**src/rtl/ram_arbiter_pkg.sv**
```systemverilog
// ram_arbiter_pkg: shared widths, arbiter state encodings and the RAM hold
// code used by the data-RAM arbiter and by hold_ctrl.
package ram_arbiter_pkg;

    // Data RAM geometry (word-addressed, 256 words of 32 bits)
    localparam int RAM_ADDR_W  = 8;
    localparam int RAM_DATA_W  = 32;

    // Arbiter state and burst counter widths
    localparam int ARB_STATE_W = 2;
    localparam int ARB_CNT_W   = 4;

    // Arbiter states
    localparam logic [ARB_STATE_W-1:0] ARB_IDLE = 2'd0;
    localparam logic [ARB_STATE_W-1:0] ARB_MST  = 2'd1;
    localparam logic [ARB_STATE_W-1:0] ARB_CORE = 2'd2;

    // Hold type codes seen by hold_ctrl; HOLD_RAM marks a stall caused by a
    // master owning the data RAM
    localparam int HOLD_TYPE_W = 3;
    localparam logic [HOLD_TYPE_W-1:0] HOLD_NONE = 3'b000;
    localparam logic [HOLD_TYPE_W-1:0] HOLD_RAM  = 3'b100;

endpackage

```
**src/rtl/ram_arbiter_burst_cnt.sv**
```systemverilog
// arb_burst_cnt: counts consecutive master grants that stall a waiting core
// and requests a forced core turn when the count reaches MAX_BURST.
// Only instantiated when RAM_ARB_FAIR_EN is defined.
module arb_burst_cnt
    import ram_arbiter_pkg::*;
#(
    parameter int MAX_BURST = 4
)
(
    input  logic i_clk,
    input  logic i_reset,
    input  logic i_gnt,
    input  logic i_core_req,
    output logic o_force_core
);

    localparam logic [ARB_CNT_W-1:0] BurstLimit = ARB_CNT_W'(MAX_BURST);

    logic [ARB_CNT_W-1:0] cnt_q;
    logic [ARB_CNT_W-1:0] cnt_d;
    logic [ARB_CNT_W-1:0] cntInc;
    logic                 forceCore;

    // Count stalling grants; hitting the limit forces a core turn and restarts the count
    always_comb begin
        cntInc    = cnt_q + 4'd1;
        cnt_d     = '0;
        forceCore = 1'b0;
        if (i_gnt && i_core_req) begin
            if (cntInc == BurstLimit) begin
                forceCore = 1'b1;
            end else begin
                cnt_d = cntInc;
            end
        end
    end

    // Counter register
    always_ff @(posedge i_clk or negedge i_reset) begin
        if (!i_reset) begin
            cnt_q <= '0;
        end else begin
            cnt_q <= cnt_d;
        end
    end

    assign o_force_core = forceCore;

endmodule

```
**config.mk**
```make
export PLATFORM = ihp-sg13g2
export DESIGN_NAME = arb_burst_cnt
export DESIGN_NICKNAME = d
export VERILOG_FILES = /design/src/rtl/ram_arbiter_pkg.sv /design/src/rtl/ram_arbiter_burst_cnt.sv
export SDC_FILE = /design/constraint.sdc
export NUM_CORES = 1
export LEC_CHECK = 0
export ABC_AREA = 1
export BUFFER_PORTS_ARGS = -buffer_cell sg13g2_buf_2
export CORE_AREA = 25 25 88 91
export DETAILED_ROUTE_END_ITERATION = 8
export DIE_AREA = 0 0 113 116
export PLACE_DENSITY = 0.3
export SLEW_MARGIN = 20
export SYNTH_ARGS = -nofsm -noshare
export SYNTH_HDL_FRONTEND = slang
export SYNTH_SLANG_ARGS = --single-unit
```
**constraint.sdc**
```tcl
create_clock -name i_clk -period 0.8 [get_ports i_clk]
set_input_delay 0.04 -clock i_clk [delete_from_list [all_inputs] [get_ports i_clk]]
set_output_delay 0.04 -clock i_clk [all_outputs]
set_load 0.01 [all_outputs]
```
**Word-level counts from Yosys, hierarchy flattened**

Index checks and enable logic that the tools add are counted.

- Add/subtract/negate cells: 1
- $mul: 0
- Div/mod/pow operators: 0
- Magnitude comparators: 0
- Eq/ne operators: 1
- Shift operators: 0
- Muxes and demuxes: 4
- Bitwise operators: 0
- Reduce and logical (&&, ||, !) cells: 1

Operator list:

| cell | count |
|---|---|
| 2-to-1 mux 4 bit | 2 |
| adder 4 x 1 -> 4 bit, second input constant | 1 |
| == test 4 x 3 -> 1 bit, second input constant | 1 |
| 2-to-1 mux 1 bit | 2 |
| logical AND 1 bit | 1 |

- Flip-flop bits (word level): 4
- Latch bits: 0
- Bits in writable memories: 0
- Memory bits (read-only): 0
- Input port bits: 4
- Output and inout port bits: 1
- Word-level logic and storage cells: 8
- Memories: 0

**Depth between registers and ports, before layout**

Gate-level depths: netlist of the first run.

- Depth after elaboration: 4
- Depth in mapped cells: 4
- Depth with buffers taken out: 4

**Worst setup path before layout of the first run**

No wires, ideal clock.

- Kind: register to register
- Start: register cnt_q[0]
- End: register cnt_q[3]
- Setup time: 0.120 ns
- Arrival time: 0.412 ns
- Path slack: 0.267 ns
- Cell stages (with the launch flop): 5
- Path buffers: 0
- Period minus slack after synthesis: 0.533 ns
- Path through: dfrbpq_1 > nand2_2 > nor2b_1 > nor2_1 > a21oi_2

- Longest elaborated chain between the ends: 4

Ends and longest elaborated chain:

| element | RTL line | source |
|---|---|---|
| start: declaration | ram_arbiter_burst_cnt.sv:19 | `logic [ARB_CNT_W-1:0] cnt_q;` |
| start signal: assignment | ram_arbiter_burst_cnt.sv:43 | `cnt_q <= cnt_d;` |
| adder 4 x 1 -> 4 bit * | ram_arbiter_burst_cnt.sv:26 | `cntInc = cnt_q + 4'd1;` |
| == test 4 x 3 -> 1 bit | ram_arbiter_burst_cnt.sv:30 | `if (cntInc == BurstLimit) begin` |
| 2-to-1 mux 4 bit * | ram_arbiter_burst_cnt.sv:30 |  |
| 2-to-1 mux 4 bit * | ram_arbiter_burst_cnt.sv:29 | `if (i_gnt && i_core_req) begin` |
| net cnt_d[3] | ram_arbiter_burst_cnt.sv:20 | `logic [ARB_CNT_W-1:0] cnt_d;` |

The timed path passes the listed nets; every way through them passes the cells marked *.

**Final worst setup path of the first run**

- Start: register cnt_q[0]
- End: output port o_force_core

- Longest elaborated chain between the ends: 4

Ends and longest elaborated chain:

| element | RTL line | source |
|---|---|---|
| adder 4 x 1 -> 4 bit | ram_arbiter_burst_cnt.sv:26 |  |
| == test 4 x 3 -> 1 bit | ram_arbiter_burst_cnt.sv:30 |  |
| 2-to-1 mux 1 bit | ram_arbiter_burst_cnt.sv:30 |  |
| 2-to-1 mux 1 bit | ram_arbiter_burst_cnt.sv:29 |  |
| end: declaration | ram_arbiter_burst_cnt.sv:14 | `output logic o_force_core` |

No other way between the ends.

==> results of run 1 <==
cell families (layout without fill, tap and decap cells):
family	Yosys count	after routing
buffers and inverters	2	9
AND/OR/NAND/NOR	12	12
flip-flops	4	4
AO/OA/AOI/OAI	2	2
through the flow:
| stage | utilization | hold slack, ns | instances | total power [W] |
|---|---|---|---|---|
| final | 0.1041 | 0.07890 | 27 | 0.0004174 |
| after global routing | 0.1041 | 0.07982 | 27 | 0.0004382 |
| after CTS | 0.1041 | 0.07583 | 27 | 0.0004207 |
| after detailed placement | 0.09729 | 0.2170 | 24 | 0.0002984 |
| after global placement | 0.09729 | 0.2125 | 24 | 0.0002991 |
| after floorplan | - | 0.1332 | 20 | 0.0002888 |
area by class of cell:
| cell class | count | share of cell area |
|---|---|---|
| inverter | 2 | 0.03478 |
| clock buffer | 3 | 0.06522 |
| multi-input combinational | 14 | 0.3435 |
| timing repair buffer | 4 | 0.08696 |
| sequential | 4 | 0.4696 |
synth_stat cells (all sizes together):
master  n  area [µm²]
nand3   1       9.072
nand2   3       32.66
nor2    4       29.03
a21oi   2       23.59
nor2b   1       9.072
nor3    2       25.40
nand2b  1       14.52
inv     2       14.52
dfrbpq  4       196.0
metal layers:
layer	vias up	wire length, µm
Metal1	81	-
Metal2	75	185
Metal3	0	425
Metal4	0	0
Metal5	-	0
worst max-delay path by stage:
| stage | from | endpoint | slack, ns | cells past startpoint |
|---|---|---|---|---|
| CTS | cnt_q[0]$_DFF_PN0_ | o_force_core | 0.12 | 3 |
| global route | cnt_q[0]$_DFF_PN0_ | o_force_core | 0.07 | 3 |
| global placement | cnt_q[0]$_DFF_PN0_ | cnt_q[3]$_DFF_PN0_ | 0.21 | 4 |
| floorplan | cnt_q[0]$_DFF_PN0_ | cnt_q[3]$_DFF_PN0_ | 0.27 | 4 |
| detailed placement | cnt_q[0]$_DFF_PN0_ | cnt_q[2]$_DFF_PN0_ | 0.21 | 4 |
| finish | cnt_q[0]$_DFF_PN0_ | o_force_core | 0.13 | 3 |
worst register-to-register path, delay by kind of cell (launching register included):
kind | cells | stage delay [ns]
flops | 1 | 0.21
compound gates | 1 | 0.05
simple gates | 3 | 0.21
report_power, final:
group	internal [W]	switching (W)
registers	0.000276	0.00000268
clock network	0.0000730	0.0000484
logic	0.00000736	0.0000102
==> impl_metrics.toml, run 1 <==
[status]
status = "complete, no violations"

[global_routing]
grt_util_metal4 = 0
grt_pass1_vias = 176
use_metal3 = 0.02156
grt_overflow_total = 0
grt_start_max_net_pins = 5
grt_antenna_before_repair = 0
use_metal2 = 0.01195
groute.usage.overall = 0.008689
grt_pass1_wl_mm = 1.000
grt_busiest_layer = "Metal3"

[sta]
period_share = 0.8319
fanout_violations = 0
setup-violations-final = 0
setup_ws_ns = 0.1345
final_hold_viol_count = 0
fin_skew_ns = 0.003468
fin_crit_ns = 0.6655
rsz0062_at_grt = "no"
worst_pin_slew_ns = 0.08672
fmax_mhz = 1503
timing.slew.headroom = 0.9654
drv_slew = 0
setup_tns_ns = 0

[finish]
regMostFlops = "cnt_q"
largestRegisters = "cnt_q (4)"
fillers = 308
multi_input_area_um2 = 143.3
fin_area_um2 = 417.3
n_antenna_cell = 0
ff_latch_area_um2 = 196.0
syn_to_final_growth_pct = 17.95
drive_gt1_frac = 0.5556
largest_register_ffs = 4
final_common_cell = "buf_2"
mostFrequentLayoutCells = "7 x buf_2, 4 x nor2_1, 4 x dfrbpq_1, 3 x nand2_2, 2 x inv_2"
nets = 33

[clock_network]
path_clk_slew_ns = 0.03
htree_levels = 1
numCtsBuffers = 3
root_buffer = "buf_2"
cts_sinks = 4
clk_latency_ns = 0.14
cts_max_path_buffers = 2
cts_tree = "built"
cts_setup_buffers = 0
ctsHoldBuffers = 0
ctsResizeCount = 0

[worst_setup_path]
crit_type = "reg2out"
r2r-start = "cnt_q[0]$_DFF_PN0_"
worstPathRequired_ns = 0.76
critical-path-max-stage-delay_ns = 0.21
crit_path_end_kind = "primary output"
crit_chain = "nand2_2 > nor3_2 > buf_2"
r2r_setup_slack_ns = 0.21
path_buf_inv = 1
critPathLaunchType = "flop"
worstRegToRegCells = 4
path_delay_family = "flip-flops"
critPathMaxFanout = 4
reg2reg_to = "cnt_q[3]$_DFF_PN0_"
critical_path.slowest_cell = "dfrbpq_1"
worstPathArrival_ns = 0.63

[synthesis]
ys_seq_area_frac = 0.5538
synth_nets = 24
syn_inst = 20
synth_xor_area_frac = 0
synth-seq-cells = 4
synth.distinct_cells = 11
synth_warnings = 1
synth_area_um2 = 353.8
synth-compound-area-share = 0.06667
synthSimpleGateAreaFrac = 0.3385
synth.area.mux_share = 0
synth_comb_area_leader = "simple AND/OR/NAND/NOR gates"
syn_avg_cell_area_um2 = 17.69

[routing]
antenna_left = 0
first_pass_iters = 2
wirelength_um = 611
drt-initial-drc-count = 10
viasPerCell = 5.778
drc_errors = 0
dr_total_vias = 156
routedWlPerCell_um = 22.63

[floorplan]
die_w_um = 113
chipHeight_um = 116
placementRows = 17
io_pins = 5
core_area_um2 = 4010
taps = 0
start_util = 0.08824
die_area_um2 = 13110

[pwr]
powerDensity_nw_per_um2 = 1000
irDropWorstVdd_uv = 1674
p_leak_nw = 224.7

[place]
pre_cts_ws_ns = 0.2138
placed_cell_area_um2 = 390.1
place.detailed.hpwl_um = 499.1
gpl.final_weighted_congestion = 0.4680
io_buffers = 4

[flow_run]
cap_violations = 0

[worst_hold_path]
worst_hold_startpoint = "i_gnt"
hold_path_end = "cnt_q[0]$_DFF_PN0_"
min_path_cells = 3
hold_class = "in2reg"
No activity file was read; power rests on OpenSTA's default activity.
==> inputs of run 2 (changes only) <==
--- a/config.mk
+++ b/config.mk
@@ -5,7 +5,7 @@
 export SDC_FILE = /design/constraint.sdc
 export NUM_CORES = 1
 export LEC_CHECK = 0
-export ABC_AREA = 1
+export ABC_AREA = 0
 export BUFFER_PORTS_ARGS = -buffer_cell sg13g2_buf_2
 export CORE_AREA = 25 25 88 91
 export DETAILED_ROUTE_END_ITERATION = 8
==> run 2 against run 1 <==
Compared with the run above: worst hold slack better by 0.0089 ns; critical path depth unchanged; critical path type unchanged; first-iteration DRC count fell by 70%.
==> impl_metrics.toml, run 2 <==
[routing]
wirelength_um = 626
metal3WireLength_um = 425
wl_metal2_um = 200
wl_metal4_um = 0
drt-initial-drc-count = 3
antenna_left = 0
first_pass_iters = 4
routedWlPerCell_um = 26.08
drc_errors = 0
dr_total_vias = 139
viasPerCell = 5.792

[synthesis]
syn_avg_cell_area_um2 = 18.68
synth_nets = 21
ys_seq_area_frac = 0.6171
synthSimpleGateAreaFrac = 0.2457
yosys_most_used_dff = "dfrbpq_1"
synth.most_common_cell = "dfrbpq_1"
synth-seq-cells = 4
yosysTopAreaCellShare = 0.6171
synth.distinct_cells = 11
synth_comb_area_leader = "simple AND/OR/NAND/NOR gates"
synth.area.mux_share = 0
synth_xor_area_frac = 0.09143
synth_warnings = 1
synth_commonest_cells = "4 x dfrbpq_1, 3 x nor2_1, 2 x nand2_1"
yosysTopAreaCell = "dfrbpq_1"
synth_area_um2 = 317.5
syn_inst = 17
synth-compound-area-share = 0.02857
synthTopCellsByArea = "dfrbpq_1 62%, nor2_1 6.9%, nand2_1 4.6%, xnor2_1 4.6%, xor2_1 4.6%"

[worst_setup_path]
critPathLaunchType = "flop"
crit_path_end_kind = "primary output"
path_delay_family = "flip-flops"
r2r_setup_slack_ns = 0.19
worstRegToRegCells = 3
cp-endpoint = "o_force_core"
worstPathRequired_ns = 0.76
worstPathArrival_ns = 0.68
crit_chain = "nand2_1 > nor4_2 > buf_2"
r2r-start = "cnt_q[0]$_DFF_PN0_"
critical_path.slowest_cell = "dfrbpq_1"
reg2reg_to = "cnt_q[3]$_DFF_PN0_"
critical-path-max-stage-delay_ns = 0.22
path_buf_inv = 1
cp-startpoint = "cnt_q[0]$_DFF_PN0_"
critPathMaxFanout = 5
cp.depth = 3
crit_type = "reg2out"

[global_routing]
grt_overflow_total = 0
grt_start_max_net_pins = 6
groute.usage.overall = 0.008376
grt_antenna_before_repair = 0
grt_pass1_wl_um = 979
grt_pass1_vias = 144

[sta]
setup-violations-final = 0
setup_ws_ns = 0.08181
drv_slew = 0
final_hold_viol_count = 0
fanout_violations = 0
timing.slew.headroom = 0.9594
period_share = 0.8977
worst_pin_slew_ns = 0.1018
fmax_mhz = 1392
fin_skew_ns = 0.001337
fin_crit_ns = 0.7182

[finish]
largest_register_ffs = 4
fin_area_um2 = 391.9
mostFrequentLayoutCells = "7 x buf_2, 4 x dfrbpq_1, 3 x nor2_1, 2 x nand2_1"
n_antenna_cell = 0
final_util = 0.09774
drive_gt1_frac = 0.3750
syn_to_final_growth_pct = 23.43
largestRegisters = "cnt_q (4)"
nets = 30
regMostFlops = "cnt_q"
final_common_cell = "buf_2"

[pwr]
irDropWorstVdd_uv = 1816
powerDensity_nw_per_um2 = 1065
power_w = 0.0004175
p_leak_nw = 226.1

[worst_hold_path]
hold_class = "in2reg"

[status]
status = "complete, no violations"

[floorplan]
die_w_um = 113
chipHeight_um = 116
core_area_um2 = 4010
die_area_um2 = 13110
taps = 0
io_pins = 5
placementRows = 17
start_util = 0.07919

[clock_network]
clk_latency_ns = 0.14
root_buffer = "buf_2"
htree_levels = 1
cts_max_path_buffers = 2
path_clk_slew_ns = 0.03
cts_sinks = 4
cts_tree = "built"
numCtsBuffers = 3

[place]
gpl.final_weighted_congestion = 0.4796
pre_cts_ws_ns = 0.1986
placed_cell_area_um2 = 353.8
io_buffers = 4

[flow_run]
cap_violations = 0
==> run 2: worst register-to-register path: stages, from the launching register on <==
cell and delay [ns]:
dfrbpq_1 0.22, nand3_1 0.11, xor2_1 0.11, nor2_1 0.05
==> run 2: kinds of logic after synthesis <==
group | Yosys count
xor+xnor | 2
buf+inv | 1
flops | 4
simple gates | 9
compound gates | 1
==> run 2: how the worst min path moves through the flow <==
stage               start                 end  slack, ns  depth (start not counted)
6_report            i_gnt  cnt_q[2]$_DFF_PN0_       0.09                          3
3_5_place_dp        i_gnt  cnt_q[2]$_DFF_PN0_       0.23                          3
4_1_cts             i_gnt  cnt_q[2]$_DFF_PN0_       0.08                          3
3_3_place_gp   i_core_req  cnt_q[0]$_DFF_PN0_       0.23                          3
5_1_grt             i_gnt  cnt_q[2]$_DFF_PN0_       0.08                          3
2_1_floorplan     i_reset  cnt_q[0]$_DFF_PN0_       0.14                          0
==> run 2: layout make-up <==
| type | count | area (µm²) |
|---|---|---|
| Multi-Input combinational cell | 12 | 127.0 |
| Sequential cell | 4 | 196.0 |
| Timing Repair Buffer | 4 | 36.29 |
| Inverter | 1 | 5.443 |
| Clock buffer | 3 | 27.22 |
| Fill cell | 306 | 3618 |
==> run 2: what timing repair did <==
action | in CTS | in global routing
setup buffers | 0 | 0
hold buffers | 0 | 0
endpoints found under the hold margin | 0 | 0
resized for setup | 0 | 1
setup endpoints to repair | 0 | 1
==> run 2: routing by layer <==
layer | global-route usage | share of wire
Metal2 | 0.01090 | 0.32
Metal3 | 0.02128 | 0.68
Metal4 | 0 | 0
Metal5 | 0 | 0
==> run 2: per-stage QoR <==
step,cells,hold WS (ns),TNS [ns]
2_1_floorplan,17,0.1370,0
3_3_place_gp,21,0.2348,0
3_5_place_dp,21,0.2259,0
4_1_cts,24,0.07874,0
5_1_grt,24,0.08270,-0.0005936
6_report,24,0.08779,0
==> run 2: report_power, final <==
part | switching, W | internal (W)
registers | 0.00000319 | 0.000276
clock network | 0.0000515 | 0.0000731
logic | 0.00000748 | 0.00000641
==> inputs of run 3 (changes only) <==
--- a/config.mk
+++ b/config.mk
@@ -7,9 +7,9 @@
 export LEC_CHECK = 0
 export ABC_AREA = 0
 export BUFFER_PORTS_ARGS = -buffer_cell sg13g2_buf_2
-export CORE_AREA = 25 25 88 91
+export CORE_AREA = 18 18 81 84
 export DETAILED_ROUTE_END_ITERATION = 8
-export DIE_AREA = 0 0 113 116
+export DIE_AREA = 0 0 99 102
 export PLACE_DENSITY = 0.3
 export SLEW_MARGIN = 20
 export SYNTH_ARGS = -nofsm -noshare
==> run 3 against run 2 <==
Compared with the run above: die area shrank 23%; worst setup slack gained 0.020 ns; clock-buffer cell count is the same; critical endpoint unchanged; sequential power is essentially flat; clock power is essentially flat; first-iteration DRC count grew to 5.7 times the previous value; register-to-register slack gained 0.02 ns; critical path depth is the same; power grew 0.71%; flip-flop and latch count is the same.
==> impl_metrics.toml, run 3 (synthesized netlist as in run 2, its figures left out) <==
[worst_setup_path]
crit_chain = "nand2_1 > nor4_2 > buf_2"
path_buf_inv = 1
worstPathRequired_ns = 0.76
critPathMaxFanout = 4
cp-startpoint = "cnt_q[1]$_DFF_PN0_"
path_delay_family = "flip-flops"
crit_type = "reg2out"
critPathLaunchType = "flop"
worstPathArrival_ns = 0.66
critical_path.slowest_cell = "dfrbpq_1"
critical-path-max-stage-delay_ns = 0.21
crit_path_end_kind = "primary output"
r2r-start = "cnt_q[1]$_DFF_PN0_"

[routing]
wl_metal2_um = 221
viasPerCell = 5.500
dr_total_vias = 132
wirelength_um = 597
wl_metal4_um = 0
drt-initial-drc-count = 17
routedWlPerCell_um = 24.88
metal3WireLength_um = 375
first_pass_iters = 2
antenna_left = 0
drc_errors = 0
routed.top_layer = "Metal3"

[clock_network]
cts_tree = "built"
cts_max_path_buffers = 2
clk_latency_ns = 0.14
path_clk_slew_ns = 0.03
ctsHoldBuffers = 0
cts_sinks = 4
root_buffer = "buf_2"
htree_levels = 1
numCtsBuffers = 3

[sta]
fin_crit_ns = 0.6986
setup-violations-final = 0
period_share = 0.8732
rsz0062_at_grt = "no"
fmax_mhz = 1432
final_hold_viol_count = 0
setup_tns_ns = 0
worst_pin_slew_ns = 0.1072
setup_ws_ns = 0.1014
fanout_violations = 0
timing.slew.headroom = 0.9573
holdWs_ns = 0.09424
fin_skew_ns = 0.004285
drv_slew = 0

[global_routing]
grt_pass1_wl_um = 900
grt_antenna_before_repair = 0
grt_start_max_net_pins = 6
grt_pass1_vias = 145
groute.usage.overall = 0.009595
grt_overflow_total = 0

[finish]
fillers = 310
ff_latch_area_um2 = 197.8
nets = 30
final_util = 0.09819
largest_register_ffs = 4
regMostFlops = "cnt_q"
multi_input_area_um2 = 127.0
largestRegisters = "cnt_q (4)"
drive_gt1_frac = 0.4167
mostFrequentLayoutCells = "7 x buf_2, 3 x nor2_1, 3 x dfrbpq_1, 2 x nand2_1"
n_antenna_cell = 0
fin_area_um2 = 393.7
final_common_cell = "buf_2"
syn_to_final_growth_pct = 24.00

[place]
place.detailed.hpwl_um = 452.8
gpl.final_weighted_congestion = 0.4575
pre_cts_ws_ns = 0.1858
placed_cell_area_um2 = 353.8
io_buffers = 4

[floorplan]
taps = 0
start_util = 0.07919
die_w_um = 99
io_pins = 5
placementRows = 17
die_area_um2 = 10100
core_area_um2 = 4010
chipHeight_um = 102

[flow_run]
cap_violations = 0

[worst_hold_path]
worst_hold_startpoint = "i_gnt"
hold_class = "in2reg"

[pwr]
p_leak_nw = 225.0
powerDensity_nw_per_um2 = 1068
irDropWorstVdd_uv = 1875

[status]
status = "complete, no violations"
## run 3: changes by cell type in the layout (fill, tap and decap cells not counted)
cell      delta
dfrbpq_2     +1
dfrbpq_1     -1
## run 3: worst min-delay path, delay by kind of cell
family        cells  cell delay, ns
simple gates      2            0.10
buf+inv           1            0.06
## run 3: timing repair
item,CTS,global route
endpoints found under the setup margin,0,1
setup buffers,0,0
gates resized for setup,0,2
## run 3: metal layers
layer	vias to the layer above	track usage
Metal2	58	0.01175
Metal3	0	0.02490
Metal5	-	0
Metal4	0	0
Metal1	74	-
## run 3: path summary, 6_finish.rpt
kind | slack (ns) | cells after the start | end
setup / recovery | 0.10 | 3 | o_force_core
hold / removal | 0.09 | 3 | cnt_q[0]$_DFF_PN0_
setup reg to reg | 0.21 | 3 | cnt_q[3]$_DFF_PN0_
hold reg to reg | 0.28 | 1 | cnt_q[0]$_DFF_PN0_
max in group asynchronous | 0.67 | 1 | cnt_q[1]$_DFF_PN0_
min in group asynchronous | 0.10 | 1 | cnt_q[2]$_DFF_PN0_
## run 3: final cells by class
type,instances,share of cell area
clock buffer,3,0.06912
inverter,1,0.01382
multi-input combinational,12,0.3226
sequential,4,0.5023
timing repair buffer,4,0.09217
## run 3: report_power, final
group          switching [W]  total (W)  internal [W]
registers         0.00000332   0.000280      0.000277
logic             0.00000737  0.0000138    0.00000641
clock network      0.0000535   0.000127     0.0000732
total              0.0000642   0.000421      0.000356
## run 3: per-stage QoR
| stage | std cells | power [W] |
|---|---|---|
| finish | 24 | 0.0004205 |
| global route | 24 | 0.0004403 |
| detailed placement | 21 | 0.0002952 |
| global placement | 21 | 0.0002957 |
| CTS | 24 | 0.0004267 |
| floorplan | 17 | 0.0002856 |
